### config.mk
export PLATFORM = asap7
export DESIGN_NAME = matrix_elementwise_engine
export DESIGN_NICKNAME = d
export VERILOG_FILES = /design/src/rtl/matrix_elementwise_engine.sv
export SDC_FILE = /design/constraint.sdc
export NUM_CORES = 2
export LEC_CHECK = 0
export BUFFER_PORTS_ARGS = -buffer_cell BUFx2_ASAP7_75t_R
export CAP_MARGIN = 20
export CORE_UTILIZATION = 63
export CORNER = BC
export CTS_CLUSTER_DIAMETER = 10
export CTS_CLUSTER_SIZE = 12
export DETAILED_ROUTE_END_ITERATION = 7
export MAX_ROUTING_LAYER = M5
export PLACE_DENSITY = 0.94
export RECOVER_POWER = 100
export SLEW_MARGIN = 20
export SYNTH_ARGS = -nofsm -noshare
export SYNTH_HDL_FRONTEND = slang
export SYNTH_SLANG_ARGS = --single-unit
### constraint.sdc
# times in ps, capacitances in fF
create_clock -name clk -period 1000 [get_ports clk]
set_input_delay 50 -clock clk [delete_from_list [all_inputs] [get_ports clk]]
set_output_delay 50 -clock clk [all_outputs]
set_load 1 [all_outputs]
### src/rtl/matrix_elementwise_engine.sv
// Element-wise MxP matrix engine: ADD/SUB/RSUB/PASS over internal A/B banks,
// streaming one result per beat with backpressure and optional writeback into A.
module matrix_elementwise_engine #(
   parameter int  M          = 3,
   parameter int  P          = 3,
   parameter int  DATA_WIDTH = 32,
   parameter bit  SATURATE   = 1'b1,
   localparam int N          = M * P,
   localparam int ADDR_W     = (N > 1) ? $clog2(N) : 1
) (
   input  logic                  clk,
   input  logic                  rst_n,
   input  logic                  start,
   input  logic [1:0]            op,
   input  logic                  wb_en,
   input  logic [DATA_WIDTH-1:0] a_in,
   input  logic [ADDR_W-1:0]     a_addr,
   input  logic                  a_wen,
   input  logic [DATA_WIDTH-1:0] b_in,
   input  logic [ADDR_W-1:0]     b_addr,
   input  logic                  b_wen,
   output logic [DATA_WIDTH-1:0] c_out,
   output logic [ADDR_W-1:0]     c_idx,
   output logic                  c_valid,
   input  logic                  c_ready,
   output logic                  busy,
   output logic                  done,
   output logic                  sat_flag
);
   localparam int                DW       = DATA_WIDTH;
   localparam int                IW       = ADDR_W + 1;
   localparam logic [IW-1:0]     N_I      = IW'(N);
   localparam logic [ADDR_W-1:0] LAST_IDX = ADDR_W'(N - 1);
   localparam logic [DW-1:0]     S_MAX    = {1'b0, {(DW-1){1'b1}}};
   localparam logic [DW-1:0]     S_MIN    = {1'b1, {(DW-1){1'b0}}};

   typedef enum logic [1:0] {S_IDLE, S_RUN, S_DONE} state_t;

   state_t               state_q, state_d;
   logic [N-1:0][DW-1:0] a_q, a_d, b_q, b_d;
   logic [IW-1:0]        idx_q, idx_d;
   logic [1:0]           op_q, op_d;
   logic                 wb_q, wb_d;
   logic [DW-1:0]        c_out_q, c_out_d;
   logic [ADDR_W-1:0]    c_idx_q, c_idx_d;
   logic                 c_valid_q, c_valid_d;
   logic                 sat_q, sat_d;

   logic [ADDR_W-1:0]    rd_idx;
   logic [DW:0]          ea, eb, wide;
   logic                 ovf, issue;
   logic [DW-1:0]        res;

   // One extra bit of headroom makes every op exact; overflow shows as top two bits differing.
   assign rd_idx = idx_q[ADDR_W-1:0];
   assign ea     = {a_q[rd_idx][DW-1], a_q[rd_idx]};
   assign eb     = {b_q[rd_idx][DW-1], b_q[rd_idx]};

   always_comb begin
      case (op_q)
         2'b00:   wide = ea + eb;
         2'b01:   wide = ea - eb;
         2'b10:   wide = eb - ea;
         default: wide = ea;
      endcase
   end

   assign ovf   = wide[DW] ^ wide[DW-1];
   assign res   = (SATURATE && ovf) ? (wide[DW] ? S_MIN : S_MAX) : wide[DW-1:0];
   assign issue = (state_q == S_RUN) && (idx_q < N_I) && (!c_valid_q || c_ready);

   always_comb begin
      state_d   = state_q;
      a_d       = a_q;
      b_d       = b_q;
      idx_d     = idx_q;
      op_d      = op_q;
      wb_d      = wb_q;
      c_out_d   = c_out_q;
      c_idx_d   = c_idx_q;
      c_valid_d = c_valid_q;
      sat_d     = sat_q;
      case (state_q)
         S_IDLE: begin
            // Banks are writable only while idle, so a running op sees a stable snapshot.
            if (a_wen && ({1'b0, a_addr} < N_I)) a_d[a_addr] = a_in;
            if (b_wen && ({1'b0, b_addr} < N_I)) b_d[b_addr] = b_in;
            if (start) begin
               op_d    = op;
               wb_d    = wb_en;
               sat_d   = 1'b0;
               idx_d   = '0;
               state_d = S_RUN;
            end
         end
         S_RUN: begin
            if (c_valid_q && c_ready) begin
               c_valid_d = 1'b0;
               if (c_idx_q == LAST_IDX) state_d = S_DONE;
            end
            if (issue) begin
               c_out_d   = res;
               c_idx_d   = rd_idx;
               c_valid_d = 1'b1;
               idx_d     = idx_q + 1'b1;
               if (wb_q) a_d[rd_idx] = res;
               if (SATURATE && ovf) sat_d = 1'b1;
            end
         end
         default: state_d = S_IDLE;
      endcase
   end

   always_ff @(posedge clk or negedge rst_n) begin
      if (!rst_n) begin
         state_q   <= S_IDLE;
         a_q       <= '0;
         b_q       <= '0;
         idx_q     <= '0;
         op_q      <= 2'b00;
         wb_q      <= 1'b0;
         c_out_q   <= '0;
         c_idx_q   <= '0;
         c_valid_q <= 1'b0;
         sat_q     <= 1'b0;
      end else begin
         state_q   <= state_d;
         a_q       <= a_d;
         b_q       <= b_d;
         idx_q     <= idx_d;
         op_q      <= op_d;
         wb_q      <= wb_d;
         c_out_q   <= c_out_d;
         c_idx_q   <= c_idx_d;
         c_valid_q <= c_valid_d;
         sat_q     <= sat_d;
      end
   end

   assign c_out    = c_out_q;
   assign c_idx    = c_idx_q;
   assign c_valid  = c_valid_q;
   assign sat_flag = sat_q;
   assign busy     = (state_q != S_IDLE);
   assign done     = (state_q == S_DONE);
endmodule
---- Word-level counts from Yosys, hierarchy flattened ----
Cells that the tools add are included.
word-level totals
  register bits after elaboration ......... 624
  input bits .............................. 81
  output and inout port bits .............. 40
  word-level logic and storage cells ...... 108
operators by class
  add/subtract/negate cells ............... 4
  $lt $le $gt $ge ......................... 9
  equal/unequal tests ..................... 12
  mux-type cells .......................... 33
  bitwise logic cells ..................... 1
  reductions and logical operators ........ 23
operators with widths
  kind                                                               count
  bitwise mux 288 bit                                                3
  two-way mux 288 bit                                                3
  case mux 288 bit (2 select lines)                                  1
  demux 32 bit (select 4 bit)                                        3
  binary-select mux 32 bit (select 4 bit)                            2
  two-way mux 32 bit                                                 7
  case mux 33 bit (3 select lines)                                   1
  subtractor 32 x 32 -> 33 bit                                       2
  adder 32 x 32 -> 33 bit                                            1
  less-than comparator 4 x 5 -> 1 bit, second input constant         3
  greater-or-equal comparator 4 x 1 -> 1 bit, second input constant  3
  two-way mux 5 bit                                                  2
  != test 2 bit, second input constant                               5
  case mux 5 bit (2 select lines)                                    1
  logical AND 1 bit                                                  8
  less-than comparator 4 bit, second input constant                  2
  AND reduction 2 bit                                                4
  AND reduction 4 bit                                                2
  two-way mux 2 bit                                                  3
  AND reduction 3 bit                                                2
  nonzero test 2 bit                                                 3
  adder 5 x 1 -> 5 bit, second input constant                        1
  less-than comparator 5 x 4 -> 1 bit, second input constant         1
  two-way mux 1 bit                                                  5
  10 further kinds                                                   14

---- Logic depth before layout (Yosys ltp) ----
  word-level depth ........................ 10
  depth in mapped cells ................... 35
  depth with buffers taken out ............ 25

---- Worst setup path before layout ----
OpenSTA, ideal clock, no wires.
  kind .................................... register -> register
  start ................................... reg idx_q[1]
  end ..................................... reg a_q[27] (netlist bit)
  setup time .............................. 5.7 ps
  arrival time ............................ 728.7 ps
  data required time ...................... 994.3 ps
  setup slack ............................. 265.6 ps
  cell stages (with the launch flop) ...... 36
  buffers on the path ..................... 12
  clock period less this slack ............ 734.4 ps
  cell sequence ........................... DFFASRHQNx1 BUFx6f BUFx12f BUFx6f BUFx3 BUFx3 BUFx3 BUFx3 BUFx2 BUFx2 NAND2x1 OA211x2 OA21x2 OA21x2 AOI21x1 FAx1 MAJx2 AO211x2 OA21x2 OA211x2 OR3x1 AO21x1 AND2x2 OA21x2 MAJx2 MAJx2 FAx1 OAI21x1 OAI22x1 OR3x1 BUFx6f OR2x6 BUFx6f AO21x1 BUFx6f AO221x1
on the way
  longest elaborated chain between the ends .. 10
  elaborated cells between the ends (all ways) .. 25
  classes of those cells .................. add/sub (3); order compare (3); eq/ne (1); mux (13); bitwise (1); reduce/logical (4)
RTL lines
  item                                                        line    source
  start: declaration                                          41      logic [IW-1:0] idx_q, idx_d;
  start signal: assignment                                    130     idx_q <= idx_d;
  binary-select mux 32 bit (select 4 bit) (on tied branches)  57, 56
  two-way mux 32 bit (on tied branches)                       57, 56
  subtractor 32 x 32 -> 33 bit (tied with other cells)        63      2'b10: wide = eb - ea;
  case mux 33 bit (3 select lines)                            60      case (op_q)
  two-way mux 32 bit or bitwise XOR 1 bit (tied branches)     69, 68
  two-way mux 32 bit                                          69      assign res = (SATURATE && ovf) ? (wide[DW] ? S_MIN : S_MAX) : wide[DW-1:0];
  bitwise mux 288 bit                                         106     if (wb_q) a_d[rd_idx] = res;
  two-way mux 288 bit                                         106
  two-way mux 288 bit                                         101     if (issue) begin
  case mux 288 bit (2 select lines)                           83      case (state_q)
  end signal: assignment                                      117     a_q <= '0;
  end signal: assignment                                      128     a_q <= a_d;
  end: declaration                                            40      logic [N-1:0][DW-1:0] a_q, a_d, b_q, b_d;
Several ways; a longest one is shown, not always the timed one. The select of a mux whose other input is x is not followed.
A chain may end at the register's enable or synchronous reset.

---- Worst setup path in the final report ----
  start ................................... reg idx_q[1]
  end ..................................... reg a_q[123] (netlist bit)
Same word-level chain as after synthesis.

==> flow_summary.toml <==
[synth]
synth_xor_xnor_area_share_pct = 3.949
synthAdderAreaFrac_pct = 1.327
yosys.area_share.simple_pct = 16.80
synth.distinct_cells = 51
synth_ff_type = "DFFASRHQNx1"
yosys_warnings = 1
synthCells = 4464
netlist_area_um2 = 595.5
ys_async_sr_fraction_pct = 100.0
ys_seq_elements = 624
synth_compound_area_share_pct = 29.22
syn_area_per_cell_um2 = 0.1334
synth_comb_area_leader = "compound AO/OA/AOI/OAI gates"
ys_seq_area_share_pct = 39.72

[detailed_routing]
wire_per_inst_um = 3.019
m4WireLength_um = 3439
drt_wl_total_um = 15970
num_vias = 46520
routed-wl-m3_um = 7887
drc = 0
wl_m2_um = 3794
routed_via_density = 8.792
ant_nets = 0
first_pass_iters = 6
dr.first_iter.drc_count = 1817

[final_layout]
regArea_um2 = 236.5
drive_above_1_share_pct = 20.93
multiInputGateArea_um2 = 305.6
antennaDiodeCount = 0
nFillCells = 4006
final_cells = 5291
area_growth_pct = 7.164
nNetsFinal = 5090

[clocking]
cts_setup_buffers = 0
cts-root-buf = "BUFx8"
cts_hold_buf = 95
cts_sinks = 624
clock_latency_ps = 85
ctsHtreeMaxLevel = 2
cts_made_buffers = 58
ctsResizeCount = 0
path_clk_slew_ps = 13
cts_tree = "done"
clock_path_buffers = 3

[global_routing]
grt_util_m4_pct = 6.148
grt-busiest-layer = "M2"
grt_max_degree = 154
grt_use_total_pct = 22.59
overflow = 0
grt_use_m3_pct = 36.09
grt_pass1_wl_um = 23440
grt_util_m2_pct = 37.56
first_global_vias = 40980

[floorplanning]
dieArea_um2 = 1072
die_h_um = 32.74
initial_core_util_pct = 63.64
io_pins = 121
fp.dieW_um = 32.74
core_um2 = 935.8
rows = 113

[critical_path]
cp.arrival_ps = 1004
cp_slowest_cell = "INVx1"
critPathMaxStageDelay_ps = 129
path_cells = "INVx1 -> OR3x1 -> INVx1 -> BUFx3 -> AO21x1 -> AO22x1 -> XNOR2x2 -> OR2x2 -> OR4x1 -> OR3x1 -> AO21x1 -> AND2x2 -> OA21x2 -> MAJx2 -> MAJx2 -> FAx1 -> OAI21x1 -> OAI22x1 -> OR3x1 -> OR2x6 -> AO21x1 -> AO221x1"
rr_startpoint = "idx_q[1]"
cp_max_fo = 29
startpoint_type = "flip-flop"
required_ps = 1076
worst-setup-path-type = "reg -> reg"
r2r_slack_ps = 72
reg2reg_depth = 22
cp-end-kind = "flip-flop"
timing.rr.end = "a_q[123]"

[sta]
slew_headroom_pct = -80.88
finalSetupTns_ps = 0
worst_pin_slew_ps = 578.8
whs_ps = 2.381
setup_ws_ps = 72.14
drv_slew = 353
fin_skew_ps = 12.26
rsz0062_at_grt = "false"
hold_violations = 0
fin_crit_sh_pct = 92.79
timing.fmax_mhz = 1078
period_minus_slack_ps = 927.9
setup_violations = 0

[placed_design]
dp_hpwl_um = 9858
place_inst = 5126
portBuffers = 120
gp_congestion = 0.7054
post-place-ws_ps = 161.0

[status]
status = "complete, but fails checks"
violations = "capacitance limit, slew limit"

[min_path]
min_path_cells = 4
min_from = "wb_en"
hp-class = "in -> reg"
min_to = "wb_q"

[run]
maxCapViolCount = 3
## worst max-delay path: cells and delay by family, from the launching register on
family | cells | cell delay (ps)
DFF | 1 | 96
xor gates and xnor gates | 1 | 37
adders and majority gates | 3 | 84
buffers and inverters | 3 | 180
and+or+nand+nor | 7 | 289
AOI/OAI and AO/OA | 8 | 195
## worst max-delay path by stage
stage	cells after the start	start	endpoint	slack (ps)
final	22	idx_q[1]	a_q[123]	72
after global routing	22	idx_q[1]	a_q[123]	60
after CTS	22	idx_q[1]	a_q[123]	158
after detailed placement	22	idx_q[1]	a_q[123]	161
after global placement	22	idx_q[1]	a_q[121]	177
after floorplan	35	idx_q[1]	a_q[27]	266
## stage by stage
stage                     util, %  area (um^2)
after floorplan                 -        622.8
after global placement      65.41        612.1
after detailed placement    65.41        612.1
after CTS                   68.17        637.9
after global routing        68.19        638.2
final                       68.19        638.2
## registers in the layout (all words and copies together) (netlist names)
name	cells
idx_q	5
wb_q	1
sat_flag	1
b_q	288
c_idx	4
c_valid	1
state_q	2
c_out	32
a_q	288
op_q	2
## placed cells by master, fill, tap and decap left out, types with 6 or more instances in the layout
| cell type | n |
|---|---|
| BUFx2 | 235 |
| BUFx6f | 8 |
| OR3x1 | 35 |
| AO33x2 | 8 |
| MAJx2 | 54 |
| AND4x1 | 18 |
| OA22x2 | 9 |
| OR4x1 | 15 |
| AO222x2 | 6 |
| NOR3x1 | 6 |
| OA211x2 | 143 |
| AOI22x1 | 20 |
| TIEHIx1 | 624 |
| AOI211x1 | 15 |
| AO32x1 | 234 |
| XNOR2x2 | 111 |
| OAI21x1 | 71 |
| XOR2x2 | 28 |
| OR5x1 | 7 |
| NOR2x1 | 409 |
| AND2x2 | 125 |
| AOI21x1 | 28 |
| NAND2x1 | 320 |
| DFFASRHQNx1 | 624 |
| NAND3x1 | 6 |
| AO22x1 | 41 |
| OAI22x1 | 9 |
| OA21x2 | 160 |
| AO21x1 | 761 |
| OR2x2 | 42 |
| AO221x1 | 94 |
| INVx1 | 482 |
| OA31x2 | 13 |
| AND3x1 | 125 |
| BUFx16f | 54 |
| BUFx3 | 20 |
| AO211x2 | 6 |
## Yosys cell counts, types with 4 or more instances
library cell,number,area [um^2]
OA31x2,13,2.843
XNOR2x2,111,17.80
MAJx2,54,7.086
AO221x1,94,13.71
AO211x2,6,1.400
AND3x1,125,10.94
OR3x1,35,3.062
AO33x2,8,1.166
OR4x1,15,1.531
AO22x1,41,5.380
AND4x1,19,1.939
INVx1,482,21.08
BUFx4f,5,0.5832
OAI21x1,71,8.281
NOR2x1,409,35.78
AO222x2,6,1.050
XOR2x2,28,4.491
FAx1,4,0.8165
OAI22x1,9,1.312
DFFASRHQNx1,624,236.5
AOI211x1,15,2.624
AO21x1,761,66.57
AO31x2,5,1.166
OR2x2,42,3.674
NAND3x1,7,1.123
BUFx2,321,23.40
NOR3x1,6,0.9623
BUFx6f,18,2.624
OA211x2,143,16.68
XNOR2x1,5,0.8748
AOI21x1,28,3.266
OA22x2,9,1.312
NAND2x1,320,27.99
AO32x1,234,27.29
OA21x2,160,16.33
AOI22x1,20,2.916
OR5x1,7,0.8165
AND2x2,125,10.94
BUFx3,58,5.074
## logic make-up after synthesis
family          count (synthesis)
compound gates               1627
xor+xnor                      146
simple gates                 1119
flops                         624
buf+inv                       889
fa+ha+maj                      58
other cells                     1
## final cells by class
cell class                 count  share of cell area [%]
sequential                   624                   37.07
tie                          624                   4.277
clock inverter                 5                  0.1668
clock buffer                  58                   2.801
timing repair buffer         264                   3.192
tap                          283                   1.293
inverter                     483                   3.313
multi-input combinational   2950                   47.89
## metal layers
metal	share of wire, %	vias up
M1	-	15860
M2	24	23990
M3	49	5938
M4	22	729
M5	5.3	0
M6	0	0
M7	0	-
Power is left out: the tool's default activity adds up to more than one toggle a clock period on the data nets, which glitch-free logic cannot reach.
